$ cat config.mk
export PLATFORM = ihp-sg13g2
export DESIGN_NAME = uart_apb_ctrl
export DESIGN_NICKNAME = d
export VERILOG_FILES = /design/src/rtl/uart_pkg.sv /design/src/rtl/uart_tx_fifo.sv /design/src/rtl/uart_apb_ctrl.sv
export SDC_FILE = /design/constraint.sdc
export NUM_CORES = 1
export LEC_CHECK = 0
export BUFFER_PORTS_ARGS = -buffer_cell sg13g2_buf_2
export CAP_MARGIN = 20
export CORE_MARGIN = 25
export CORE_UTILIZATION = 35
export CTS_BUF_LIST = sg13g2_buf_2 sg13g2_buf_4 sg13g2_buf_8
export DETAILED_ROUTE_END_ITERATION = 12
export PLACE_DENSITY = 0.63
export SLEW_MARGIN = 10
export SYNTH_ARGS = -nofsm -noshare
export SYNTH_HDL_FRONTEND = slang
export SYNTH_SLANG_ARGS = --single-unit
$ cat constraint.sdc
create_clock -name PCLK -period 3.3 [get_ports PCLK]
set_input_delay 0.495 -clock PCLK [delete_from_list [all_inputs] [get_ports PCLK]]
set_output_delay 0.495 -clock PCLK [all_outputs]
set_load 0.02 [all_outputs]
$ cat src/rtl/uart_pkg.sv
// Shared definitions for the APB UART controller: register map, STATUS/CTRL
// bit positions and the TX sequencer state encoding.
package uart_pkg;

    localparam logic [7:0] ADDR_TXDATA  = 8'h00;
    localparam logic [7:0] ADDR_RXDATA  = 8'h01;
    localparam logic [7:0] ADDR_STATUS  = 8'h02;
    localparam logic [7:0] ADDR_CTRL    = 8'h03;
    localparam logic [7:0] ADDR_BAUDDIV = 8'h04;

    localparam int ST_TX_FULL    = 0;
    localparam int ST_TX_EMPTY   = 1;
    localparam int ST_TX_BUSY    = 2;
    localparam int ST_RX_VALID   = 3;
    localparam int ST_RX_OVERRUN = 4;
    localparam int ST_TX_DROP    = 5;

    localparam int CTRL_TX_EN      = 0;
    localparam int CTRL_IRQ_RX_EN  = 1;
    localparam int CTRL_IRQ_TXE_EN = 2;

    typedef enum logic [1:0] {
        TX_IDLE = 2'd0,
        TX_LOAD = 2'd1,
        TX_BUSY = 2'd2
    } tx_state_t;

endpackage

$ cat src/rtl/uart_tx_fifo.sv
// Byte FIFO for the transmit path; pointers carry one extra wrap bit so
// full and empty are distinguishable without a separate counter.
module uart_tx_fifo #(
    parameter int TX_DEPTH = 4
) (
    input  logic       clk,
    input  logic       rst_n,
    input  logic       push,
    input  logic       pop,
    input  logic [7:0] din,
    output logic       full,
    output logic       empty,
    output logic [7:0] dout
);

    localparam int AW = $clog2(TX_DEPTH);

    logic [7:0]  mem [TX_DEPTH];
    logic [AW:0] wr_ptr;
    logic [AW:0] rd_ptr;

    assign empty = (wr_ptr == rd_ptr);
    assign full  = (wr_ptr[AW] != rd_ptr[AW]) && (wr_ptr[AW-1:0] == rd_ptr[AW-1:0]);
    assign dout  = mem[rd_ptr[AW-1:0]];

    // The caller only pushes when there is room (or a pop frees a slot this
    // cycle) and only pops when not empty.
    always_ff @(posedge clk or negedge rst_n) begin
        if (!rst_n) begin
            wr_ptr <= '0;
            rd_ptr <= '0;
        end else begin
            if (push) wr_ptr <= wr_ptr + 1'b1;
            if (pop)  rd_ptr <= rd_ptr + 1'b1;
        end
    end

    always_ff @(posedge clk) begin
        if (push) mem[wr_ptr[AW-1:0]] <= din;
    end

endmodule

$ cat src/rtl/uart_apb_ctrl.sv
// APB register front-end for a UART: TX FIFO plus launch sequencer, RX holding
// register, sticky error flags, control/baud registers and a level interrupt.
module uart_apb_ctrl
    import uart_pkg::*;
#(
    parameter int         TX_DEPTH = 4,
    parameter logic [7:0] DIV_RST  = 8'd16
) (
    input  logic       PCLK,
    input  logic       PRESETn,
    input  logic       PSEL,
    input  logic       PENABLE,
    input  logic       PWRITE,
    input  logic [7:0] PADDR,
    input  logic [7:0] PWDATA,
    output logic [7:0] PRDATA,
    output logic       PREADY,
    output logic       PSLVERR,
    output logic       tx_start,
    output logic [7:0] tx_data,
    input  logic       tx_done,
    input  logic       rx_done,
    input  logic [7:0] rx_data,
    output logic [7:0] baud_div,
    output logic       irq
);

    // Bus handshake: an access is the single cycle with PSEL & PENABLE high;
    // PREADY is always 1, so every side effect happens exactly in that cycle.
    logic wr_acc, rd_acc, addr_mapped;
    logic wr_tx, wr_ctrl, wr_baud, wr_status, rd_rx;

    assign wr_acc      = PSEL & PENABLE & PWRITE;
    assign rd_acc      = PSEL & PENABLE & ~PWRITE;
    assign addr_mapped = (PADDR <= ADDR_BAUDDIV);
    assign wr_tx       = wr_acc & (PADDR == ADDR_TXDATA);
    assign wr_ctrl     = wr_acc & (PADDR == ADDR_CTRL);
    assign wr_baud     = wr_acc & (PADDR == ADDR_BAUDDIV);
    assign wr_status   = wr_acc & (PADDR == ADDR_STATUS);
    assign rd_rx       = rd_acc & (PADDR == ADDR_RXDATA);

    assign PREADY  = 1'b1;
    assign PSLVERR = PSEL & PENABLE & ~addr_mapped;

    tx_state_t  tx_state, tx_state_nxt;
    logic [2:0] ctrl_q;
    logic [7:0] baud_q, rx_hold, tx_data_q, status;
    logic       rx_valid, rx_overrun, tx_drop, tx_busy;
    logic       fifo_push, fifo_pop, fifo_full, fifo_empty;
    logic [7:0] fifo_dout;
    logic       ovr_set, drop_set;

    assign tx_busy   = (tx_state != TX_IDLE);
    assign fifo_pop  = (tx_state == TX_LOAD);
    assign fifo_push = wr_tx & (~fifo_full | fifo_pop);
    assign drop_set  = wr_tx & fifo_full & ~fifo_pop;
    // A read in the same cycle consumes the old byte, so that is not an overrun.
    assign ovr_set   = rx_done & rx_valid & ~rd_rx;

    uart_tx_fifo #(.TX_DEPTH(TX_DEPTH)) u_tx_fifo (
        .clk   (PCLK),
        .rst_n (PRESETn),
        .push  (fifo_push),
        .pop   (fifo_pop),
        .din   (PWDATA),
        .full  (fifo_full),
        .empty (fifo_empty),
        .dout  (fifo_dout)
    );

    always_ff @(posedge PCLK or negedge PRESETn) begin
        if (!PRESETn) tx_state <= TX_IDLE;
        else          tx_state <= tx_state_nxt;
    end

    always_comb begin
        tx_state_nxt = tx_state;
        tx_start     = 1'b0;
        case (tx_state)
            TX_IDLE: if (ctrl_q[CTRL_TX_EN] && !fifo_empty) tx_state_nxt = TX_LOAD;
            TX_LOAD: begin
                tx_start     = 1'b1;
                tx_state_nxt = TX_BUSY;
            end
            TX_BUSY: if (tx_done) tx_state_nxt = TX_IDLE;
            default: tx_state_nxt = TX_IDLE;
        endcase
    end

    // The head byte is presented during LOAD and held from then until the next launch.
    assign tx_data = (tx_state == TX_LOAD) ? fifo_dout : tx_data_q;

    always_ff @(posedge PCLK or negedge PRESETn) begin
        if (!PRESETn) begin
            tx_data_q  <= 8'h00;
            ctrl_q     <= 3'b000;
            baud_q     <= DIV_RST;
            rx_hold    <= 8'h00;
            rx_valid   <= 1'b0;
            rx_overrun <= 1'b0;
            tx_drop    <= 1'b0;
        end else begin
            if (fifo_pop) tx_data_q <= fifo_dout;
            if (wr_ctrl)  ctrl_q    <= PWDATA[2:0];
            if (wr_baud)  baud_q    <= PWDATA;
            if (rx_done) begin
                rx_hold  <= rx_data;
                rx_valid <= 1'b1;
            end else if (rd_rx) begin
                rx_valid <= 1'b0;
            end
            if (ovr_set)                                   rx_overrun <= 1'b1;
            else if (wr_status && PWDATA[ST_RX_OVERRUN])   rx_overrun <= 1'b0;
            if (drop_set)                                  tx_drop    <= 1'b1;
            else if (wr_status && PWDATA[ST_TX_DROP])      tx_drop    <= 1'b0;
        end
    end

    always_comb begin
        status                = 8'h00;
        status[ST_TX_FULL]    = fifo_full;
        status[ST_TX_EMPTY]   = fifo_empty;
        status[ST_TX_BUSY]    = tx_busy;
        status[ST_RX_VALID]   = rx_valid;
        status[ST_RX_OVERRUN] = rx_overrun;
        status[ST_TX_DROP]    = tx_drop;
    end

    always_comb begin
        PRDATA = 8'h00;
        if (rd_acc) begin
            case (PADDR)
                ADDR_RXDATA:  PRDATA = rx_hold;
                ADDR_STATUS:  PRDATA = status;
                ADDR_CTRL:    PRDATA = {5'b00000, ctrl_q};
                ADDR_BAUDDIV: PRDATA = baud_q;
                default:      PRDATA = 8'h00;
            endcase
        end
    end

    assign baud_div = baud_q;
    assign irq = (ctrl_q[CTRL_IRQ_RX_EN] & rx_valid) |
                 (ctrl_q[CTRL_IRQ_TXE_EN] & fifo_empty & ~tx_busy);

endmodule

==> results of run 1 <==
stage by stage:
| stage | setup slack, ps | utilization [%] | cells | power (mW) |
|---|---|---|---|---|
| 2_1_floorplan | 1520 | - | 283 | 1.21 |
| 3_3_place_gp | 1270 | 40.5 | 346 | 1.24 |
| 3_5_place_dp | 1240 | 40.5 | 346 | 1.24 |
| 4_1_cts | 1260 | 43.2 | 373 | 1.85 |
| 5_1_grt | 1170 | 43.2 | 373 | 1.89 |
| 6_report | 1290 | 43.2 | 373 | 1.84 |
sequential cells by signal, indices dropped and copies added (netlist names), 2 cells and up:
| signal | cells |
|---|---|
| baud_div | 8 |
| tx_state | 2 |
| rx_hold | 8 |
| ctrl_q | 3 |
| u_tx_fifo.mem | 32 |
| tx_data_q | 8 |
| u_tx_fifo.rd_ptr | 3 |
| u_tx_fifo.wr_ptr | 3 |
where the power goes:
group	internal [mW]	switching [mW]
combinational	0.0302	0.0367
sequential	1.16	0.00575
clock	0.374	0.234
total	1.56	0.276
how the worst max path moves through the flow:
stage / startpoint / slack (ps) / cells past startpoint / endpoint
5_1_grt: tx_state[0]$_DFFE_PN0P_ / 1170 / 5 / tx_data[5]
4_1_cts: u_tx_fifo.rd_ptr[0]$_DFFE_PN0P_ / 1260 / 4 / tx_data[6]
3_3_place_gp: PADDR[7] / 1270 / 5 / u_tx_fifo.mem[0][3]$_DFFE_PP_
3_5_place_dp: PADDR[7] / 1240 / 5 / u_tx_fifo.mem[0][1]$_DFFE_PP_
6_report: u_tx_fifo.rd_ptr[0]$_DFFE_PN0P_ / 1290 / 4 / tx_data[5]
2_1_floorplan: PADDR[7] / 1520 / 4 / PRDATA[6]
metal layers:
layer	GRT usage, %	vias to the layer above
Metal3	7.69	24
Metal5	0	-
Metal2	12.6	1009
Metal4	0.108	0
Metal1	-	1181
cells in the final DEF, fill, tap and decap left out, drive strengths merged, types with 4 or more instances in the layout:
| cell | n |
|---|---|
| a21oi | 8 |
| a22oi | 7 |
| buf | 92 |
| dfrbpq | 70 |
| inv | 18 |
| mux2 | 62 |
| mux4 | 8 |
| nand2 | 13 |
| nor2 | 7 |
| nor2b | 4 |
| nor3 | 5 |
| nor4 | 6 |
| o21ai | 5 |
| or2 | 5 |
| or4 | 4 |
| tiehi | 33 |
| xor2 | 5 |
logic make-up (layout without fill, tap and decap cells):
kind of cell / after synthesis / count (layout) / synth area share [%]
AO/OA/AOI/OAI: 22 / 22 / 3.71
XOR/XNOR: 8 / 8 / 1.95
buffers and inverters: 20 / 110 / 2.32
flip-flops: 70 / 70 / 57.6
multiplexers: 70 / 70 / 24.0
other: 1 / 33 / 0.122
AND/OR/NAND/NOR: 60 / 60 / 10.3
final cells by class:
cell class                      instances  area [um2]  share of cell area, %
Timing Repair Buffer                   75         648                   9.01
Tie cell                               33         240                   3.33
Inverter                                8        43.5                  0.606
Sequential cell                        70        3430                   47.7
Clock buffer                           17         392                   5.45
Clock inverter                         10        54.4                  0.757
Multi-Input combinational cell        160        2380                   33.1
synth_stat cells (2+ instances only):
cell	count
or4_1	4
a21oi_1	8
nand2b_1	3
nand3b_1	3
xnor2_1	3
or2_1	5
nor3_1	4
and2_1	2
buf_1	11
mux4_1	8
o21ai_1	5
a22oi_1	7
nor4_1	2
nor2_1	7
nor2b_1	4
nand4_1	3
nor4_2	4
nand2_1	13
mux2_1	62
dfrbpq_1	70
inv_1	8
nand3_1	3
xor2_1	5
==> results by group, run 1 <==
Clocking
  • CTS Hold Bufs: 0
  • Num CTS Buffers: 17
  • Clk Latency, worst-skew pair: 330 ps
  • Setup bufs post-CTS: 0
  • Post-CTS Resized: 0
  • Root Buffer: buf_4
  • # H-tree levels: 4
  • Worst-path clk slew: 30 ps
  • Clock sinks: 70
  • Clock Path Buffers: 2
  • CTS tree: built

Global route
  • Total gr overflow: 0
  • First-pass GRT wire length: 17800 um
  • Number of global-route vias before repair: 2403
  • Initial antenna violation count: 0
  • Largest net degree at the start of global routing: 17
  • Global Route Usage Sum: 4.95%

Timing
  • Crit share post-route: 61.1%
  • Worst Max-Slew Pin Slew: 648 ps
  • Max-slew headroom: 74.2%
  • Max-fanout violation count: 1
  • Min Clock Period, post-route: 2010 ps
  • RSZ-0062 raised after global routing: false
  • Final hold vios: 0
  • Setup TNS: 0 ps
  • Highest clock rate: 0.496 GHz
  • Worst hold margin: 291 ps
  • Max-slew violation count: 0
  • Clock skew: 4.60 ps
  • Final-report setup violation count: 0

Die
  • Tap cells: 0
  • Die X: 180 um
  • Placeable Area: 0.0167 mm2
  • Starting Density: 35.8%
  • Die area: 0.0326 mm2
  • Top Ports: 59
  • Die Height: 180 um
  • Site Rows: 34

Pwr
  • Max rail drop VDD: 2160 uV
  • Cell area power density: 256 mW/mm2
  • Leak: 628 nW

Status
  • Failing checks: max-fanout violations
  • Status: finished with violations

Synthesis
  • Synth top area share: 57.6%
  • Main synth FF type: dfrbpq_1
  • Yosys warnings: 1
  • Sequential area share after synthesis: 57.6%
  • Yosys reg bits: 70
  • Gate Count Post-Synth: 251
  • Synthesized area per cell: 23.7 um2
  • Mapped Area: 0.00596 mm2
  • Largest area contributor in the netlist: dfrbpq_1
  • Netlist cell types: 30
  • Largest cells by area after synthesis: dfrbpq_1 58%, mux2_1 19%, mux4_1 5.1%

Setup path
  • Reg-to-reg endpoint: u_tx_fifo.mem[0][1]$_DFFE_PP_
  • CP endpoint kind: output pin
  • Worst EP arrival: 1520 ps
  • Crit path kind: reg2out
  • Origin of the critical flop-to-flop path: u_tx_fifo.rd_ptr[0]$_DFFE_PN0P_
  • Startpoint types: flip-flop
  • CP max-delay cell: dfrbpq_1
  • Crit path cell chain: buf_1, mux4_1, mux2_1, buf_2
  • Slack of the worst reg-to-reg path: 1690 ps
  • Bufs and invs on worst path: 2
  • Max incr delay on CP: 340 ps
  • R2r worst-path depth: 4
  • Required time of the worst setup path: 2800 ps
  • Worst Path Max Fanout: 7
  • CP delay by family, top: multiplexers

Detailed routing
  • DRT Wirelength: 11600 um
  • WL/cell: 31.2 um
  • Metal2 wire length: 6450 um
  • Metal4 wire len: 118 um
  • Via density: 5.94
  • DR iter-0 viols: 78
  • Routed Antenna Nets: 0
  • Vias: 2214
  • Initial DRT Pass Iterations: 4
  • DRC errors left: 0
  • DR top layer: Metal4
  • WL Metal3: 5060 um

Final layout
  • Antenna Cells: 0
  • Final net count: 396
  • Layout area overhead: 20.7%
  • Share of layout cells above drive strength 1: 21.2%
  • Fin area: 0.00719 mm2
  • Fill cells: 1000

Placement
  • Placed cell area: 0.00674 mm2
  • Post-DP HPWL: 9080 um
  • Routability-driven placement congestion ratio: 0.503
  • Buffers added on ports: 57

Flow run
  • Max-cap viol count: 0

Min path
  • Type of the worst min-delay path: reg2reg
  • Hold endpoint: u_tx_fifo.wr_ptr[2]$_DFFE_PN0P_
  • Min-delay src: u_tx_fifo.wr_ptr[2]$_DFFE_PN0P_
  • Hold Crit Depth: 1
Power figures use the tool's default switching activity.
==> run 2, diff against run 1 <==
--- a/config.mk
+++ b/config.mk
@@ -5,13 +5,14 @@
 export SDC_FILE = /design/constraint.sdc
 export NUM_CORES = 1
 export LEC_CHECK = 0
+export ABC_AREA = 1
 export BUFFER_PORTS_ARGS = -buffer_cell sg13g2_buf_2
 export CAP_MARGIN = 20
 export CORE_MARGIN = 25
 export CORE_UTILIZATION = 35
 export CTS_BUF_LIST = sg13g2_buf_2 sg13g2_buf_4 sg13g2_buf_8
 export DETAILED_ROUTE_END_ITERATION = 12
-export PLACE_DENSITY = 0.63
+export PLACE_DENSITY = 0.64
 export SLEW_MARGIN = 10
 export SYNTH_ARGS = -nofsm -noshare
 export SYNTH_HDL_FRONTEND = slang
==> constraint.sdc (replaced) <==
create_clock -name PCLK -period 1.6 [get_ports PCLK]
set_input_delay 0.24 -clock PCLK [delete_from_list [all_inputs] [get_ports PCLK]]
set_output_delay 0.24 -clock PCLK [all_outputs]
set_load 0.02 [all_outputs]
==> results by group, run 2 <==
Timing
  • Min Clock Period, post-route: 1500 ps
  • Final-report setup violation count: 0
  • Worst Max-Slew Pin Slew: 379 ps
  • Highest clock rate: 0.667 GHz
  • Max-fanout violation count: 1
  • Max-slew violation count: 0
  • RSZ-0062 raised after global routing: true
  • Max-slew headroom: 84.9%
  • Clock skew: 4.13 ps
  • Fin worst setup slack: 101 ps
  • Setup TNS: 0 ps
  • Crit share post-route: 93.7%
  • Final hold vios: 0

Clocking
  • Num CTS Buffers: 17
  • # H-tree levels: 4
  • CTS Hold Bufs: 0
  • CTS tree: built
  • Clock Path Buffers: 2
  • Worst-path clk slew: 30 ps
  • Root Buffer: buf_4
  • Clock sinks: 70
  • Clk Latency, worst-skew pair: 330 ps

Die
  • Top Ports: 59
  • Die X: 186 um
  • Starting Density: 36.1%
  • Die area: 0.0345 mm2
  • Placeable Area: 0.0178 mm2
  • Site Rows: 35
  • Die Height: 186 um
  • Tap cells: 0

Detailed routing
  • Routed Antenna Nets: 0
  • Vias: 3054
  • WL/cell: 25.3 um
  • Via density: 5.61
  • DRT Wirelength: 13800 um
  • DRC errors left: 0
  • Initial DRT Pass Iterations: 4
  • DR iter-0 viols: 198

Global route
  • Number of global-route vias before repair: 3205
  • Global Route Usage Sum: 5.67%
  • Initial antenna violation count: 0
  • Largest net degree at the start of global routing: 17
  • First-pass GRT wire length: 21600 um
  • Total gr overflow: 0

Final layout
  • Fin area: 0.00780 mm2
  • Fill cells: 1125
  • Layout area overhead: 21.0%
  • Most common cell after layout, fill and taps aside: nand2_1
  • Share of layout cells above drive strength 1: 20.6%
  • Antenna Cells: 0
  • Number of flip-flops in the largest register: 32
  • Final net count: 567
  • Most frequent cells in the layout: 99 x nand2_1, 66 x dfrbpq_1, 65 x buf_2
  • Fin cells: 544

Pwr
  • Int Power: 3.21 mW
  • Clk pwr share: 33.5%
  • Sw frac: 15.7%
  • Comb pwr share: 3.5%
  • NetSw: 0.597 mW
  • Leak: 658 nW
  • Cell area power density: 488 mW/mm2
  • Max rail drop VDD: 6480 uV
  • Sequential fraction of design power: 63.0%

Synthesis
  • Synthesized area per cell: 16.0 um2
  • Largest cells by area after synthesis: dfrbpq_1 53%, nand2_1 11%, nand4_1 5.6%
  • Yosys warnings: 1
  • Post-synth top cells: 99 x nand2_1, 70 x dfrbpq_1, 34 x inv_1
  • Top-count cell post-synth: nand2_1
  • Mapped Area: 0.00645 mm2
  • Main synth FF type: dfrbpq_1
  • Sequential area share after synthesis: 53.2%
  • Yosys reg bits: 70
  • Largest area contributor in the netlist: dfrbpq_1
  • Synth top area share: 53.2%
  • Netlist cell types: 27
  • Gate Count Post-Synth: 402

Placement
  • Buffers added on ports: 57
  • Pre-CTS setup slack: 100 ps
  • Routability-driven placement congestion ratio: 0.473
  • Post-DP HPWL: 10900 um
  • Dpl cells: 514
  • Placed cell area: 0.00727 mm2

Setup path
  • Required time of the worst setup path: 1360 ps
  • CP startpoint: u_tx_fifo.rd_ptr[0]$_DFFE_PN0P_
  • Slack of the worst reg-to-reg path: 300 ps
  • Startpoint types: flip-flop
  • Origin of the critical flop-to-flop path: u_tx_fifo.rd_ptr[0]$_DFFE_PN0P_
  • Crit path kind: reg2out
  • Worst EP arrival: 1260 ps
  • CP endpoint kind: output pin
  • Worst Path Max Fanout: 8

Min path
  • Min-delay src: tx_done
  • Type of the worst min-delay path: in2reg

Flow run
  • Max-cap viol count: 0

Status
  • Failing checks: max-fanout violations
  • Status: finished with violations
==> run 2: cell count changes after synthesis, sizes merged, moves of 8 or more <==
cell,before,now
nand2,13,109
mux2,62,8
nand4,3,33
inv,8,34
nand3,3,23
nor2,7,26
o21ai,5,18
buf,12,20
mux4,8,0
nor3,5,13
==> run 2: final cells by class <==
class                      count  area, um2  area share [%]
sequential                    70       3440            44.1
multi-input combinational    277       2590            33.2
timing repair buffer         103        896            11.5
clock buffer                  17        392            5.02
tie                           33        240            3.07
inverter                      34        194            2.49
clock inverter                10       54.4           0.698
==> run 2: final timing paths <==
kind / endpoint / depth (start not counted)
max: tx_data[2] / 6
min: tx_state[1]$_DFFE_PN0P_ / 2
max reg2reg: u_tx_fifo.mem[3][6]$_DFFE_PP_ / 8
min reg2reg: u_tx_fifo.rd_ptr[2]$_DFFE_PN0P_ / 1
max in group asynchronous: tx_state[0]$_DFFE_PN0P_ / 3
min in group asynchronous: rx_hold[5]$_DFFE_PN0P_ / 1
==> run 2: routing by layer <==
layer	wire, um	GRT usage, %	up-vias
Metal2	7860	15.1	1367
Metal5	0	0	-
Metal4	312	0	0
Metal1	-	-	1644
Metal3	5600	8.31	43
==> run 2: per-stage QoR <==
step | power (mW) | hold WS, ps | utilization (%)
floorplan | 2.48 | 263 | -
global placement | 2.55 | 277 | 40.7
detailed placement | 2.55 | 279 | 40.7
CTS | 3.82 | 51.6 | 43.3
global route | 3.92 | 34.5 | 43.7
finish | 3.81 | 57.1 | 43.7
==> run 2: cell families after synthesis <==
kind of cell           share of synthesized area [%]
AND/OR/NAND/NOR                                 30.0
other                                          0.113
buffers and inverters                           6.81
XOR/XNOR                                        1.58
multiplexers                                    2.25
AO/OA/AOI/OAI                                   6.08
flip-flops                                      53.2
==> run 2: critical path: stages (launching register included) <==
cell and delay, ps:
dfrbpq_2 240, buf_1 100, nor2_1 50, buf_4 100, a221oi_1 200, a21oi_1 120, buf_2 120
==> run 2: timing repair <==
| action | CTS | global route |
|---|---|---|
| setup endpoints to repair | 7 | 11 |
| setup buffers | 0 | 3 |
| pin swaps | 0 | 5 |
| resized for setup | 3 | 16 |
==> run 2: power groups by stage <==
stage	Sequential (mW)	Clock (mW)	Combinational (mW)
after floorplan	2.42	0	0.0557
after detailed placement	2.42	0	0.131
after global routing	2.40	1.38	0.149
final	2.40	1.28	0.133
after CTS	2.40	1.29	0.132
after global placement	2.42	0	0.129
==> run 3, diff against run 2 <==
--- a/config.mk
+++ b/config.mk
@@ -5,14 +5,13 @@
 export SDC_FILE = /design/constraint.sdc
 export NUM_CORES = 1
 export LEC_CHECK = 0
-export ABC_AREA = 1
 export BUFFER_PORTS_ARGS = -buffer_cell sg13g2_buf_2
 export CAP_MARGIN = 20
 export CORE_MARGIN = 25
 export CORE_UTILIZATION = 35
 export CTS_BUF_LIST = sg13g2_buf_2 sg13g2_buf_4 sg13g2_buf_8
 export DETAILED_ROUTE_END_ITERATION = 12
-export PLACE_DENSITY = 0.64
+export PLACE_DENSITY = 0.63
 export SLEW_MARGIN = 10
 export SYNTH_ARGS = -nofsm -noshare
 export SYNTH_HDL_FRONTEND = slang
==> constraint.sdc (replaced) <==
create_clock -name PCLK -period 1.8 [get_ports PCLK]
set_input_delay 0.27 -clock PCLK [delete_from_list [all_inputs] [get_ports PCLK]]
set_output_delay 0.27 -clock PCLK [all_outputs]
set_load 0.02 [all_outputs]
==> results by group, run 3 (synthesized netlist as in run 1, its figures left out) <==
Final layout
  • Register area: 0.00343 mm2
  • Fin cells: 380
  • Antenna Cells: 0
  • Area of the multi-input gates: 0.00238 mm2
  • Share of layout cells above drive strength 1: 22.1%
  • Final net count: 403
  • Most common cell after layout, fill and taps aside: dfrbpq_1
  • Layout area overhead: 21.9%
  • Most frequent cells in the layout: 70 x dfrbpq_1, 62 x mux2_1, 61 x buf_2
  • Fill cells: 1007
  • Number of flip-flops in the largest register: 32

Clocking
  • Num CTS Buffers: 17
  • # H-tree levels: 4
  • CTS Hold Bufs: 0
  • Worst-path clk slew: 30 ps
  • Root Buffer: buf_4
  • Clock sinks: 70
  • Clk Latency, worst-skew pair: 330 ps
  • Clock Path Buffers: 2
  • Setup bufs post-CTS: 0
  • CTS tree: built
  • Post-CTS Resized: 0

Timing
  • Final-report setup violation count: 0
  • Final hold vios: 0
  • Max-fanout violation count: 1
  • Setup TNS: 0 ps
  • Fin worst setup slack: 132 ps
  • Min Clock Period, post-route: 1670 ps
  • RSZ-0062 raised after global routing: false
  • Highest clock rate: 0.599 GHz
  • Max-slew headroom: 83.8%
  • Clock skew: 2.63 ps
  • Max-slew violation count: 0
  • Worst Max-Slew Pin Slew: 405 ps
  • Crit share post-route: 92.7%

Die
  • Die area: 0.0326 mm2
  • Site Rows: 34
  • Die X: 180 um
  • Tap cells: 0
  • Placeable Area: 0.0167 mm2
  • Starting Density: 35.8%
  • Die Height: 180 um
  • Top Ports: 59

Detailed routing
  • DRC errors left: 0
  • DR iter-0 viols: 69
  • Metal2 wire length: 6220 um
  • Routed Antenna Nets: 0
  • DR top layer: Metal4
  • Via density: 5.78
  • Vias: 2197
  • Initial DRT Pass Iterations: 4
  • DRT Wirelength: 11300 um
  • Metal4 wire len: 11 um
  • WL Metal3: 5070 um
  • WL/cell: 29.7 um

Pwr
  • Cell area power density: 463 mW/mm2
  • Max rail drop VDD: 4620 uV
  • Leak: 622 nW

Setup path
  • Worst Path Max Fanout: 7
  • Reg-to-reg endpoint: u_tx_fifo.mem[3][0]$_DFFE_PP_
  • CP endpoint kind: output pin
  • Slack of the worst reg-to-reg path: 360 ps
  • R2r worst-path depth: 5
  • Startpoint types: flip-flop
  • Crit path kind: reg2out
  • Worst EP arrival: 1400 ps
  • Origin of the critical flop-to-flop path: u_tx_fifo.rd_ptr[0]$_DFFE_PN0P_
  • Required time of the worst setup path: 1530 ps

Min path
  • Type of the worst min-delay path: in2reg
  • Hold Crit Depth: 2
  • Min-delay src: rx_data[4]
  • Hold endpoint: rx_hold[4]$_DFFE_PN0P_

Global route
  • Number of global-route vias before repair: 2507
  • Initial antenna violation count: 0
  • First-pass GRT wire length: 17500 um
  • Total gr overflow: 0
  • Largest net degree at the start of global routing: 17
  • Global Route Usage Sum: 4.92%

Flow run
  • Max-cap viol count: 0

Placement
  • Dpl cells: 353
  • Post-DP HPWL: 8930 um
  • Buffers added on ports: 57
  • Routability-driven placement congestion ratio: 0.499
  • Pre-CTS setup slack: 196 ps

Status
  • Failing checks: max-fanout violations
  • Status: finished with violations
==> run 3: cell count changes in the layout (fill, tap and decap cells not counted), sizes merged, moves of 19 or more <==
cell,before,now
inv,44,18
buf,120,99
nand3,23,3
nand4,33,3
nor2,26,7
nand2,109,13
mux2,8,62
==> run 3: critical path: stages (launching register included) <==
cell and delay [ps]:
dfrbpq_1 320, buf_2 240, mux4_1 270, mux2_1 120
buf_2 100
==> run 3: worst max path at each step <==
stage	start	end	slack (ps)	depth (start not counted)
2_1_floorplan	PADDR[7]	u_tx_fifo.mem[1][0]$_DFFE_PP_	330	5
3_3_place_gp	PADDR[7]	u_tx_fifo.mem[1][1]$_DFFE_PP_	240	6
3_5_place_dp	PADDR[7]	u_tx_fifo.mem[1][1]$_DFFE_PP_	200	6
4_1_cts	u_tx_fifo.rd_ptr[0]$_DFFE_PN0P_	tx_data[3]	110	4
5_1_grt	u_tx_fifo.rd_ptr[0]$_DFFE_PN0P_	tx_data[6]	20	4
6_report	u_tx_fifo.rd_ptr[0]$_DFFE_PN0P_	tx_data[3]	130	4
==> run 3: power by group <==
group / internal, mW / switching, mW
clock network: 0.686 / 0.425
registers: 2.12 / 0.0102
logic: 0.0563 / 0.0656
==> run 3: layer usage <==
metal,up-vias,GRT usage (%)
Metal1,1196,-
Metal2,995,11.9
Metal3,6,8.14
Metal4,0,0
Metal5,-,0
==> run 3: cell type report <==
type	instances	area share, %
Multi-Input combinational cell	160	32.8
Timing Repair Buffer	82	9.94
Sequential cell	70	47.2
Clock buffer	17	5.40
Clock inverter	10	0.749
Inverter	8	0.600
Tie cell	33	3.30
==> run 3: metrics by stage <==
step,power (mW),instance area [um2],util (%),hold WS (ps)
final,3.37,7260,43.6,121
after global routing,3.48,7260,43.6,87.3
after CTS,3.39,7260,43.6,107
after detailed placement,2.28,6820,40.9,281
after global placement,2.27,6820,40.9,279
after floorplan,2.21,6190,-,266
